--- src/rtl/inst_fetch_queue_if.sv ---
// Fetch-stage bus: program-memory request/ack, branch redirect and the instruction
// handshake toward the core. The fetch queue is the master side.
interface inst_fetch_queue_if #(
  parameter int ADDR_W = 8,
  parameter int INST_W = 16
) ();
  logic              imem_req;
  logic [ADDR_W-1:0] imem_addr;
  logic              imem_ack;
  logic [INST_W-1:0] imem_data;
  logic              branch_valid;
  logic [ADDR_W-1:0] branch_target;
  logic [INST_W-1:0] inst;
  logic [ADDR_W-1:0] inst_pc;
  logic              inst_valid;
  logic              inst_ready;

  modport master (
    output imem_req, imem_addr,
    input  imem_ack, imem_data,
    input  branch_valid, branch_target,
    output inst, inst_pc, inst_valid,
    input  inst_ready
  );

  modport slave (
    input  imem_req, imem_addr,
    output imem_ack, imem_data,
    output branch_valid, branch_target,
    input  inst, inst_pc, inst_valid,
    output inst_ready
  );
endinterface

--- src/rtl/inst_fetch_queue.sv ---
// Instruction fetch stage: single-outstanding program-memory fetch feeding a small
// prefetch FIFO of {word, pc}; a branch redirect flushes the FIFO and any in-flight fetch.
//
// state    | meaning
// ST_IDLE  | no fetch outstanding; may issue a request
// ST_WAIT  | request outstanding, its data will be queued
// ST_DRAIN | request outstanding but cancelled by a branch; data is dropped
module inst_fetch_queue #(
  parameter int DEPTH  = 4,
  parameter int ADDR_W = 8,
  parameter int INST_W = 16
) (
  input  logic                   clk,
  input  logic                   rst_n,
  input  logic                   enable,
  inst_fetch_queue_if.master     bus,
  output logic [$clog2(DEPTH):0] occupancy
);
  localparam int PW = $clog2(DEPTH);
  localparam int CW = PW + 1;
  localparam logic [CW-1:0] FULL_CNT = CW'(DEPTH);
  localparam logic [CW-1:0] LAST_CNT = CW'(DEPTH - 1);

  typedef enum logic [1:0] {ST_IDLE, ST_WAIT, ST_DRAIN} state_t;

  state_t            state, state_nxt;
  logic [ADDR_W-1:0] fetch_pc, pc_nxt;
  logic              req_nxt;
  logic              push;
  logic              pop;
  logic              room_idle;
  logic              room_chain;

  logic [INST_W-1:0] word_mem [DEPTH];
  logic [ADDR_W-1:0] pc_mem   [DEPTH];
  logic [PW-1:0]     rd_ptr, wr_ptr;
  logic [CW-1:0]     count;

  assign pop        = (count != '0) && bus.inst_ready;
  assign room_idle  = (count < FULL_CNT) || pop;
  // An ack that also re-requests must leave a slot for the next ack after its own push.
  assign room_chain = (count < LAST_CNT) || pop;

  // An ack with room issues the next fetch at once, passing through IDLE in the same
  // cycle, so a 1-cycle memory sustains one instruction every two cycles.
  always_comb begin
    state_nxt = state;
    pc_nxt    = fetch_pc;
    req_nxt   = 1'b0;
    push      = 1'b0;
    unique case (state)
      ST_IDLE: begin
        if (!bus.branch_valid && enable && room_idle) begin
          req_nxt   = 1'b1;
          state_nxt = ST_WAIT;
        end
      end
      ST_WAIT: begin
        if (bus.branch_valid) begin
          state_nxt = bus.imem_ack ? ST_IDLE : ST_DRAIN;
        end else if (bus.imem_ack) begin
          push   = 1'b1;
          pc_nxt = fetch_pc + 1'b1;
          if (enable && room_chain) begin
            req_nxt = 1'b1;
          end else begin
            state_nxt = ST_IDLE;
          end
        end
      end
      ST_DRAIN: begin
        if (bus.imem_ack) begin
          state_nxt = ST_IDLE;
        end
      end
      default: state_nxt = ST_IDLE;
    endcase
    if (bus.branch_valid) begin
      pc_nxt = bus.branch_target;
    end
  end

  always_ff @(posedge clk) begin
    if (!rst_n) begin
      state         <= ST_IDLE;
      fetch_pc      <= '0;
      bus.imem_req  <= 1'b0;
      bus.imem_addr <= '0;
    end else begin
      state        <= state_nxt;
      fetch_pc     <= pc_nxt;
      bus.imem_req <= req_nxt;
      if (req_nxt) begin
        bus.imem_addr <= pc_nxt;
      end
    end
  end

  always_ff @(posedge clk) begin
    if (!rst_n) begin
      rd_ptr <= '0;
      wr_ptr <= '0;
      count  <= '0;
    end else if (bus.branch_valid) begin
      rd_ptr <= '0;
      wr_ptr <= '0;
      count  <= '0;
    end else begin
      if (push) begin
        wr_ptr <= wr_ptr + 1'b1;
      end
      if (pop) begin
        rd_ptr <= rd_ptr + 1'b1;
      end
      case ({push, pop})
        2'b10:   count <= count + 1'b1;
        2'b01:   count <= count - 1'b1;
        default: count <= count;
      endcase
    end
  end

  always_ff @(posedge clk) begin
    if (push) begin
      word_mem[wr_ptr] <= bus.imem_data;
      pc_mem[wr_ptr]   <= fetch_pc;
    end
  end

  assign bus.inst_valid = (count != '0);
  assign bus.inst       = bus.inst_valid ? word_mem[rd_ptr] : '0;
  assign bus.inst_pc    = bus.inst_valid ? pc_mem[rd_ptr] : '0;
  assign occupancy      = count;
endmodule

--- src/flat_wrapper.sv ---
// flat-port wrapper written by rule: the top's interface ports become plain ports
module inst_fetch_queue_flat 
#(
  parameter int DEPTH  = 4,
  parameter int ADDR_W = 8,
  parameter int INST_W = 16
)
  (clk, rst_n, enable, occupancy, bus_imem_req, bus_imem_addr, bus_imem_ack, bus_imem_data, bus_branch_valid, bus_branch_target, bus_inst, bus_inst_pc, bus_inst_valid, bus_inst_ready);
  inst_fetch_queue_if #(.ADDR_W(ADDR_W), .INST_W(INST_W)) bus_i ();
  input  logic clk;
  input  logic rst_n;
  input  logic enable;
  output logic [$clog2(DEPTH):0] occupancy;
  output wire logic [$bits(bus_i.imem_req)-1:0] bus_imem_req;
  output wire logic [$bits(bus_i.imem_addr)-1:0] bus_imem_addr;
  input wire logic [$bits(bus_i.imem_ack)-1:0] bus_imem_ack;
  input wire logic [$bits(bus_i.imem_data)-1:0] bus_imem_data;
  input wire logic [$bits(bus_i.branch_valid)-1:0] bus_branch_valid;
  input wire logic [$bits(bus_i.branch_target)-1:0] bus_branch_target;
  output wire logic [$bits(bus_i.inst)-1:0] bus_inst;
  output wire logic [$bits(bus_i.inst_pc)-1:0] bus_inst_pc;
  output wire logic [$bits(bus_i.inst_valid)-1:0] bus_inst_valid;
  input wire logic [$bits(bus_i.inst_ready)-1:0] bus_inst_ready;
  assign bus_imem_req = bus_i.imem_req;
  assign bus_imem_addr = bus_i.imem_addr;
  assign bus_i.imem_ack = bus_imem_ack;
  assign bus_i.imem_data = bus_imem_data;
  assign bus_i.branch_valid = bus_branch_valid;
  assign bus_i.branch_target = bus_branch_target;
  assign bus_inst = bus_i.inst;
  assign bus_inst_pc = bus_i.inst_pc;
  assign bus_inst_valid = bus_i.inst_valid;
  assign bus_i.inst_ready = bus_inst_ready;
  inst_fetch_queue #(.DEPTH(DEPTH), .ADDR_W(ADDR_W), .INST_W(INST_W)) u_core (.clk(clk), .rst_n(rst_n), .enable(enable), .bus(bus_i), .occupancy(occupancy));
endmodule
--- config.mk ---
export PLATFORM = asap7
export DESIGN_NAME = inst_fetch_queue_flat
export DESIGN_NICKNAME = d
export VERILOG_FILES = /design/src/rtl/inst_fetch_queue_if.sv /design/src/rtl/inst_fetch_queue.sv /design/src/flat_wrapper.sv
export SDC_FILE = /design/constraint.sdc
export NUM_CORES = 1
export LEC_CHECK = 0
export BUFFER_PORTS_ARGS = -buffer_cell BUFx2_ASAP7_75t_R
export CAP_MARGIN = 20
export CORE_AREA = 2 2 21.1 11.8
export CORNER = TC
export DETAILED_ROUTE_END_ITERATION = 7
export DIE_AREA = 0 0 23.1 13.8
export PLACE_DENSITY = 0.73
export SKIP_CTS_REPAIR_TIMING = 1
export SYNTH_ARGS = -nofsm -noshare
export SYNTH_HDL_FRONTEND = slang
export SYNTH_SLANG_ARGS = --single-unit
--- constraint.sdc ---
# times in ps, capacitances in fF
create_clock -name clk -period 260 [get_ports clk]
set_input_delay 13 -clock clk [delete_from_list [all_inputs] [get_ports clk]]
set_output_delay 13 -clock clk [all_outputs]
set_load 1 [all_outputs]
Yosys cells after proc, flatten, opt, wreduce, memory -nomap -nowiden. Memory sizes are Yosys's and may differ from the RTL's. A register that Yosys moved wholly into a read port is not among the register bits. Index checks and enable logic that the tools add are counted.

Add/sub/neg operators: 5. Order comparisons: 2. Equality and inequality tests: 8. Mux-type cells: 27. Bitwise gates (word level): 1. Reductions and logical operators: 12.

Operators with widths (number): 2-to-1 mux 8 bit (4); 2-to-1 mux 2 bit (10); 2-to-1 mux 16 bit (1); 2-to-1 mux 1 bit (9); adder 8 x 1 -> 8 bit, second input constant (1); != test 3 bit, second input constant (2); one-hot mux 2 bit (3 select lines) (1); one-hot mux 3 bit (2 select lines) (1); adder 2 x 1 -> 2 bit, second input constant (2); == test 2 x 1 -> 1 bit, second input constant (2); == test 2 bit, second input constant (2); logical AND 1 bit (4); AND reduction 4 bit (1); adder 3 x 1 -> 3 bit, second input constant (1); less-than comparator 3 x 2 -> 1 bit, second input constant (1); less-than comparator 3 bit, second input constant (1); nonzero test 3 bit (1); subtractor 3 x 1 -> 3 bit, second input constant (1); logical NOT 2 bit (1); logical OR 1 bit (2); != test 2 x 1 -> 1 bit, second input constant (1); != test 2 bit, second input constant (1); one-hot mux 1 bit (2 select lines) (1); nonzero test 2 bit (1); other kinds (3) (3).

Register bits after elaboration: 26. Memory bits (writable): 96. Input port bits: 30. Output and inout port bits: 37. Logic and storage cells: 64. Memories: 2.

Memory list: u_core.word_mem (words 4, width 16, read ports 1, clocked after memory_dff 1, write ports 1, RTL line inst_fetch_queue.sv:34) `logic [INST_W-1:0] word_mem [DEPTH];`; u_core.pc_mem (words 4, width 8, read ports 1, clocked after memory_dff 1, write ports 1, RTL line inst_fetch_queue.sv:35) `logic [ADDR_W-1:0] pc_mem [DEPTH];`.

Depth between registers and ports, before layout. Gate-level depths: netlist of the first run.

Depth after elaboration: 8. Depth in mapped cells: 7. Depth with buffers taken out: 5.

Worst setup path before layout of the first run. Ideal clock, no wire load.

Path kind: register -> register. Start point: register u_core.fetch_pc[0]. End point: register, netlist name u_core.bus.imem_addr[7]. Setup time: 20.7 ps. Data arrival time: 269.2 ps. Required time: 239.3 ps. Setup slack: -29.9 ps. Stages on the path, launching flop included: 8. Buffers on the path: 2. Clock period less this slack: 289.9 ps. Cell sequence: DFFHQNx1 > BUFx6f > OR3x1 > OR5x1 > BUFx6f > OR5x1 > OA211x2 > AOI21x1.

Longest elaborated chain between the ends: 4.

Ends and longest elaborated chain: start: declaration (RTL line inst_fetch_queue.sv:27) `logic [ADDR_W-1:0] fetch_pc, pc_nxt;`; start signal: assignment (RTL line inst_fetch_queue.sv:91) `fetch_pc <= pc_nxt;`; adder 8 x 1 -> 8 bit (RTL line inst_fetch_queue.sv:63) `pc_nxt = fetch_pc + 1'b1;`; 2-to-1 mux 8 bit (RTL line inst_fetch_queue.sv:61) `end else if (bus.imem_ack) begin`; 2-to-1 mux 8 bit (RTL line inst_fetch_queue.sv:51) `unique case (state)`; 2-to-1 mux 8 bit (RTL line inst_fetch_queue.sv:78) `if (bus.branch_valid) begin`.

Every way passes these cells. A chain may end at the register's enable or synchronous reset.

==> run metrics, run 1 <==
Pre-antenna DRT Iters=4; max-slew violations=0; Ports=67; Slew @ Worst Pin=65.3 ps; Max clock buf depth=2; Rel. slew slack=79.6%; Synth warnings=1; global-route wire length before repair=2560 µm; worst vdd ir=4.63 mV; syn_nets=693; leakage power=117 nW; clock share of power=45.5%; post-synthesis sequential area ratio=43.0%; number of synthesized register bits=124; combinational power share=12.5%; switching share of power=22.0%; top post-synthesis cells by count=DFFHQNx1, NAND2x1, AO21x1, INVx1, AND2x2; final wirelength=1770 µm; Sink Count=124; final worst path period need=309 ps; Flop pwr share=42.0%; gate count of the mapped netlist=663; Layout Cells excl Fill=912; total power=1.61 mW; vias per inst=6.84; grt ovf=0; fin nets=859; post-route ant nets=0; Power Density=15200 nW/µm²; CTS tree=done; routed length per placed instance=1.94 µm; port bufs=66; Main synth FF type=DFFHQNx1; CTS HTree Levels=4; RSZ-0062 raised after global routing=true; Net Sw Power=355 µW; Area contributors post-synth=DFFHQNx1, NAND2x1, OA211x2, AO21x1, AND2x2; worst skew pair latency=83 ps; Synth Cell Area=84.0 µm²; Clock Skew=4.71 ps; syn_area_per_cell=0.127 µm²; Async SR Flop Fraction=0%; status=finished, violations left; CP Launch Type=flip-flop; post-synth top area cell=DFFHQNx1; Layout Area Growth over Synthesis=26.2%; initial core utilization=46.8%; root buffer cell=BUFx4; die area=319 µm²; vias after detailed routing=6234; setup violators final=26; share of the synthesized area in the top cell type=43.0%; Rows=35; share of layout cells above drive strength 1=49.3%; highest achievable clock rate=3.23 GHz; WS Path Type=flip-flop to primary output; FILL cells=885; Storage cell area=36.2 µm²; top-count cell post-synth=DFFHQNx1; Worst Slack Setup Final=-49.3 ps; largest net degree at the start of global routing=58; Num CTS Buffers=17; placed insts=789; routability congestion estimate=0.532; DIE HEIGHT=13.8 µm; DR DRC count=0; worst hold path type=input port to flip-flop; max-cap violations=0; Tcrit/Tclk final=119%; GRT Util Overall=6.18%; count of cell types in the netlist=27; diode count=0; Critical Path AT=296 ps; CORE AREA=180 µm²; post-DP HPWL=1090 µm; vias in the first global route=5164; Max FO, Critical Path=14; CP Capture Type=primary output; Hold WS=1.78 ps; Internal=1.26 mW; Hold Fails Final Rpt=0; initial drt markers=184; multi-input logic area=41.3 µm²; Worst EP required=247 ps; failing checks=setup timing; clk slew on worst S/H paths=15 ps; Die X=23.1 µm
==> power by group through the flow <==
stage	combinational (mW)	sequential [mW]	clock [mW]
4_1_cts	0.180	0.678	0.736
6_report	0.201	0.678	0.734
5_1_grt	0.212	0.680	0.756
2_1_floorplan	0.150	0.692	0
3_3_place_gp	0.177	0.694	0
3_5_place_dp	0.179	0.695	0
==> cells in the final DEF (no fill, tap or decap), types with 4 or more instances in the layout <==
| cell type | count |
|---|---|
| BUFx2 | 144 |
| AO21x1 | 74 |
| AOI21x1 | 16 |
| OR4x1 | 4 |
| OR3x1 | 7 |
| OR2x2 | 5 |
| AND4x1 | 4 |
| OA21x2 | 45 |
| XNOR2x2 | 7 |
| BUFx6f | 5 |
| BUFx12f | 6 |
| INVx1 | 69 |
| NAND2x1 | 75 |
| NOR2x1 | 37 |
| BUFx10 | 22 |
| BUFx24 | 4 |
| AND2x2 | 63 |
| BUFx4f | 5 |
| AND3x1 | 10 |
| BUFx3 | 33 |
| OA211x2 | 57 |
| DFFHQNx1 | 123 |
==> per-layer routing <==
layer | global-route usage (%) | vias up | wire length [µm]
M6 | 0 | 0 | 0
M3 | 10.7 | 355 | 791
M1 | - | 2519 | -
M5 | 1.91 | 0 | 42
M2 | 15.1 | 3310 | 759
M4 | 2.74 | 50 | 175
M7 | 0 | - | 0
==> cells by family (layout without fill, tap and decap cells) <==
logic type	Yosys count	after routing	share of synthesized area [%]
AOI/OAI and AO/OA	197	197	24.3
xor gates and xnor gates	10	10	1.91
buffers and inverters	118	297	8.05
DFF	124	124	43.0
and+or+nand+nor	214	214	22.7
==> through the flow <==
step	setup slack [ps]	utilization [%]	TNS (ps)	instance area, µm²
CTS	-55.9	54.2	-1330	97.3
global route	-61.4	59.0	-1453	106
global placement	7.19	50.6	0	91.0
floorplan	-20.7	-	-47.6	84.4
detailed placement	4.47	50.6	0	91.0
finish	-49.3	59.0	-1134	106
==> cell type report <==
type	instances	share of cell area, %
multi-input cells	421	39.0
flip-flops and latches	124	34.1
repair buffers	194	16.0
clock buffers	28	5.68
inverters	71	2.96
well taps	70	1.92
clock inverters	4	0.302
==> critical path, stage by stage, from the launching register on <==
cell and delay [ps]:
DFFHQNx3 70, BUFx6f 28, BUFx12f 23, NAND2x1 8, OA211x2 34, OA21x2 25
BUFx2 20
==> state kept, by name (all words and copies together), names as in the netlist, named ones only <==
| signal | count |
|---|---|
| u_core.bus.imem_addr | 8 |
| u_core.bus.imem_req | 1 |
| u_core.word_mem | 64 |
| u_core.wr_ptr | 2 |
| u_core.fetch_pc | 8 |
| u_core.rd_ptr | 2 |
| u_core.occupancy | 3 |
| u_core.pc_mem | 32 |
| u_core.state | 2 |
==> final timing paths <==
check                       from                 endpoint  slack, ps  cells past startpoint
max                    flip-flop             bus_inst[10]        -49                      6
min               bus_inst_ready      u_core.occupancy[2]          2                      5
max reg2reg   u_core.fetch_pc[1]  u_core.bus.imem_addr[5]         -4                      6
min reg2reg  u_core.pc_mem[0][5]      u_core.pc_mem[0][5]         55                      1
(Power assumes the default switching activity.)
==> run 2, diff against run 1 <==
CORE_AREA = 2 2 21.5 12   (was 2 2 21.1 11.8)
CTS_BUF_LIST = BUFx8_ASAP7_75t_R   (was not set)
DIE_AREA = 0 0 23.5 14   (was 0 0 23.1 13.8)
PLACE_DENSITY = 0.71   (was 0.73)
==> run metrics, run 2 (synthesis gave the netlist of run 1 again) <==
Rows=36; Clock Skew=4.87 ps; CP Capture Type=primary output; vias per inst=6.95; GRT Util Overall=5.93%; final worst path period need=290 ps; reg2reg path depth=6; Worst Slack Setup Final=-29.7 ps; Critical Path AT=277 ps; die area=329 µm²; Slew @ Worst Pin=60.7 ps; Worst EP required=247 ps; fin nets=819; Die X=23.5 µm; routed length per placed instance=1.98 µm; Num CTS Buffers=17; Max clock buf depth=2; Post-Place Setup Slack=3.03 ps; DR DRC count=0; commonest non-fill, non-tap cell in the layout=DFFHQNx1; max-cap violations=0; Layout Area Growth over Synthesis=20.4%; Ports=67; RSZ-0062 raised after global routing=true; worst hold path type=input port to flip-flop; clk slew on worst S/H paths=16 ps; Max stage delay on crit path=75 ps; worst hold stages=3; vias in the first global route=5239; Cell Chain, Critical Path=BUFx6f > BUFx16f > NAND2x1 > OA211x2 > OA21x2 > BUFx2; worst vdd ir=5.45 mV; Sink Count=124; diode count=0; routability congestion estimate=0.520; Rel. slew slack=81.0%; Tcrit/Tclk final=111%; global-route wire length before repair=2560 µm; CP Launch Type=flip-flop; max reg flops=64; CTS tree=done; setup violators final=24; port bufs=66; status=finished, violations left; slowest CP cell=DFFHQNx3; Hold Fails Final Rpt=0; Largest regs=u_core.word_mem: 64 flops, u_core.pc_mem: 32 flops; Pre-antenna DRT Iters=4; Reg with most FFs=u_core.word_mem; initial drt markers=114; Power Density=13600 nW/µm²; worst skew pair latency=62 ps; DIE HEIGHT=14 µm; setup_tns=-609 ps; CORE AREA=189 µm²; share of layout cells above drive strength 1=47.6%; grt ovf=0; highest achievable clock rate=3.45 GHz; final wirelength=1730 µm; failing checks=setup timing; CTS HTree Levels=4; vias after detailed routing=6066; post-route ant nets=0; max-slew violations=0; post-DP HPWL=1130 µm; initial core utilization=44.5%; WS Path Type=flip-flop to primary output; largest net degree at the start of global routing=48; root buffer cell=BUFx8; leakage power=110 nW; Max FO, Critical Path=24; most frequent cells in the layout=DFFHQNx1, BUFx2, AO21x1
[run 2: cell types whose count changed in the layout (fill, tap and decap cells not counted), moves of 3 or more]
cell and change:
NAND2x1 -8, BUFx10 -21, NAND2x2 +8, INVx6 +3, BUFx2 -45, BUFx6f +5
BUFx8 +18, BUFx3 +5, BUFx4f -4, BUFx24 -4
[run 2: worst paths after layout]
path,startpoint,endpoint,slack [ps]
worst max-delay path,flip-flop,bus_inst[14],-30
worst min-delay path,enable,u_core.state[0],3
worst max register to register,u_core.state[0],u_core.word_mem[1][14],5
worst min register to register,u_core.pc_mem[1][6],u_core.pc_mem[1][6],54
[run 2: cell type report]
type                            instances  area, µm²
Clock buffer                           18       3.15
Timing Repair Buffer                  154       13.7
Clock inverter                         13       1.15
Sequential cell                       124       36.2
Fill cell                             974       87.8
Multi-Input combinational cell        421       41.8
Tap cell                               72       2.10
Inverter                               71       3.12
[run 2: metal layers]
layer  routed length, µm  part of all wire [%]  global-route usage (%)
M6                     0                     0                       0
M4                   151                   8.7                    2.36
M2                   744                    43                    13.8
M3                   786                    45                    11.1
M5                    47                   2.7                    1.73
M7                     0                     0                       0
[run 2: power by group]
group | internal [mW] | switching (mW)
Sequential | 0.639 | 0.0394
Clock | 0.258 | 0.243
Combinational | 0.125 | 0.0690
[run 2: metrics by stage]
| stage | utilization [%] | power (mW) | hold WS (ps) | cell area (µm²) | instances |
|---|---|---|---|---|---|
| global route | 53.5 | 1.41 | 2.38 | 101 | 873 |
| CTS | 50.7 | 1.36 | -29.6 | 95.8 | 827 |
| detailed placement | 48.4 | 0.874 | 39.0 | 91.5 | 796 |
| global placement | 48.4 | 0.872 | 38.8 | 91.5 | 796 |
| finish | 53.5 | 1.37 | 3.15 | 101 | 873 |
| floorplan | - | 0.842 | 20.0 | 84.4 | 663 |
[run 2: critical path: cells and delay by family (launching register included)]
kind	cells	cell delay, ps
flops	1	75
buf+inv	3	67
compound gates	2	49
simple gates	1	16
==> run 3, diff against run 2 <==
--- a/config.mk
+++ b/config.mk
@@ -13,5 +13,6 @@
 export DETAILED_ROUTE_END_ITERATION = 7
 export DIE_AREA = 0 0 23.5 14
-export PLACE_DENSITY = 0.71
+export PLACE_DENSITY = 0.69
+export REMOVE_ABC_BUFFERS = 1
 export SKIP_CTS_REPAIR_TIMING = 1
 export SYNTH_ARGS = -nofsm -noshare
==> constraint.sdc (replaced) <==
# times in ps, capacitances in fF
create_clock -name clk -period 355 [get_ports clk]
set_input_delay 35.5 -clock clk [delete_from_list [all_inputs] [get_ports clk]]
set_output_delay 35.5 -clock clk [all_outputs]
set_load 1 [all_outputs]
==> run metrics, run 3 (synthesis gave the netlist of run 1 again) <==
final wirelength=1590 µm; share of layout cells above drive strength 1=42.3%; most frequent cells in the layout=DFFHQNx1, BUFx2, NAND2x1; Worst R2R Setup Slack=55 ps; diode count=0; final worst path period need=337 ps; commonest non-fill, non-tap cell in the layout=DFFHQNx1; GRT Util Overall=5.82%; Rows=36; Layout Cells excl Fill=822; port bufs=66; Layout Area Growth over Synthesis=12.8%; Design Area, Final=94.8 µm²; Post-Place Setup Slack=56.7 ps; crit path to=bus_inst_pc[2]; CTS HTree Levels=4; fin nets=767; Sink Count=124; Worst EP required=320 ps; highest achievable clock rate=2.97 GHz; worst hold path type=input port to flip-flop; Worst Slack Setup Final=17.9 ps; slowest CP cell=DFFHQNx3; DR DRC count=0; WL M4=117 µm; R2R Path Start=u_core.state[0]; Critical Path AT=302 ps; global-route wire length before repair=2510 µm; vias in the first global route=5088; vias after detailed routing=5571; fin util=50.2%; status=complete, no violations; Slew @ Worst Pin=139 ps; Pre-antenna DRT Iters=4; initial core utilization=44.5%; max-slew violations=0; Max stage delay on crit path=97 ps; Ports=67; routed length per placed instance=1.94 µm; Max clock buf depth=2; Placed Area=89.3 µm²; routed wl M3=719 µm; die area=329 µm²; DIE HEIGHT=14 µm; Rel. slew slack=56.5%; leakage power=96.3 nW; Power Density=10500 nW/µm²; grt ovf=0; WS Path Type=flip-flop to primary output; RSZ-0062 raised after global routing=false; Tcrit/Tclk final=95.0%; post-route ant nets=0; max-cap violations=0; Largest regs=u_core.word_mem: 64 flops, u_core.pc_mem: 32 flops; Clock Skew=4.55 ps; worst hold stages=2; Num CTS Buffers=17; CTS tree=done; Reg with most FFs=u_core.word_mem; Hold Fails Final Rpt=0; max reg flops=64; post-DP HPWL=1080 µm; Die X=23.5 µm; WL M2=702 µm; initial drt markers=112; worst vdd ir=4.04 mV; worst skew pair latency=62 ps; FILL cells=940; CP Capture Type=primary output; CORE AREA=189 µm²; clk slew on worst S/H paths=16 ps; largest net degree at the start of global routing=39; CP Launch Type=flip-flop; setup violators final=0; vias per inst=6.78; routability congestion estimate=0.531; root buffer cell=BUFx8; reg2reg path depth=6; worst r2r dst=u_core.word_mem[2][5]; placed insts=774; Max FO, Critical Path=21; Cell Chain, Critical Path=BUFx3 > NAND2x1 > OA211x2 > OA21x2 > BUFx2
## run 3: cell types whose count changed in the layout (fill, tap and decap cells not counted), sizes merged
| cell | delta |
|---|---|
| BUF | -52 |
| INV | +1 |
## run 3: cell type report
type                       instances  area (µm²)  share of cell area [%]
clock buffer                      18        3.15                    3.32
multi-input combinational        421        41.1                    43.4
clock inverter                    14        1.18                    1.25
sequential                       124        36.2                    38.2
timing repair buffer             102        7.96                    8.40
tap                               72        2.10                    2.21
inverter                          71        3.12                    3.29
## run 3: per-stage QoR
step                total power [mW]  hold WS, ps  TNS, ps
floorplan                      0.613         37.6    -3090
global placement               0.635         54.5        0
detailed placement             0.637         55.0        0
CTS                            0.995        -6.16        0
global route                    1.02        0.554        0
finish                         0.994        0.980        0
## run 3: metal layers
metal	track usage, %	part of all wire, %
M2	13.3	44
M3	11.3	45
M4	1.91	7.3
M5	1.81	3.4
M6	0	0
M7	0	0
## run 3: how the worst min path moves through the flow
stage                                     from               endpoint  slack (ps)
after floorplan                          rst_n     u_core.fetch_pc[5]          38
after global placement     u_core.pc_mem[0][3]    u_core.pc_mem[0][3]          54
after detailed placement   u_core.pc_mem[0][1]    u_core.pc_mem[0][1]          55
after CTS                 bus_branch_target[6]     u_core.fetch_pc[6]          -6
after global routing          bus_imem_data[9]  u_core.word_mem[0][9]         0.6
final                         bus_imem_data[9]  u_core.word_mem[0][9]           1
## run 3: where the power goes
part | switching, mW | total, mW | internal, mW
Clock | 0.178 | 0.368 | 0.190
Combinational | 0.0462 | 0.130 | 0.0832
Sequential | 0.0285 | 0.497 | 0.468
## run 3: worst max-delay path: cells and delay by family, from the launching register on
| kind | cells | cell delay [ps] |
|---|---|---|
| simple gates | 1 | 12 |
| flops | 1 | 97 |
| compound gates | 2 | 61 |
| buf+inv | 2 | 66 |
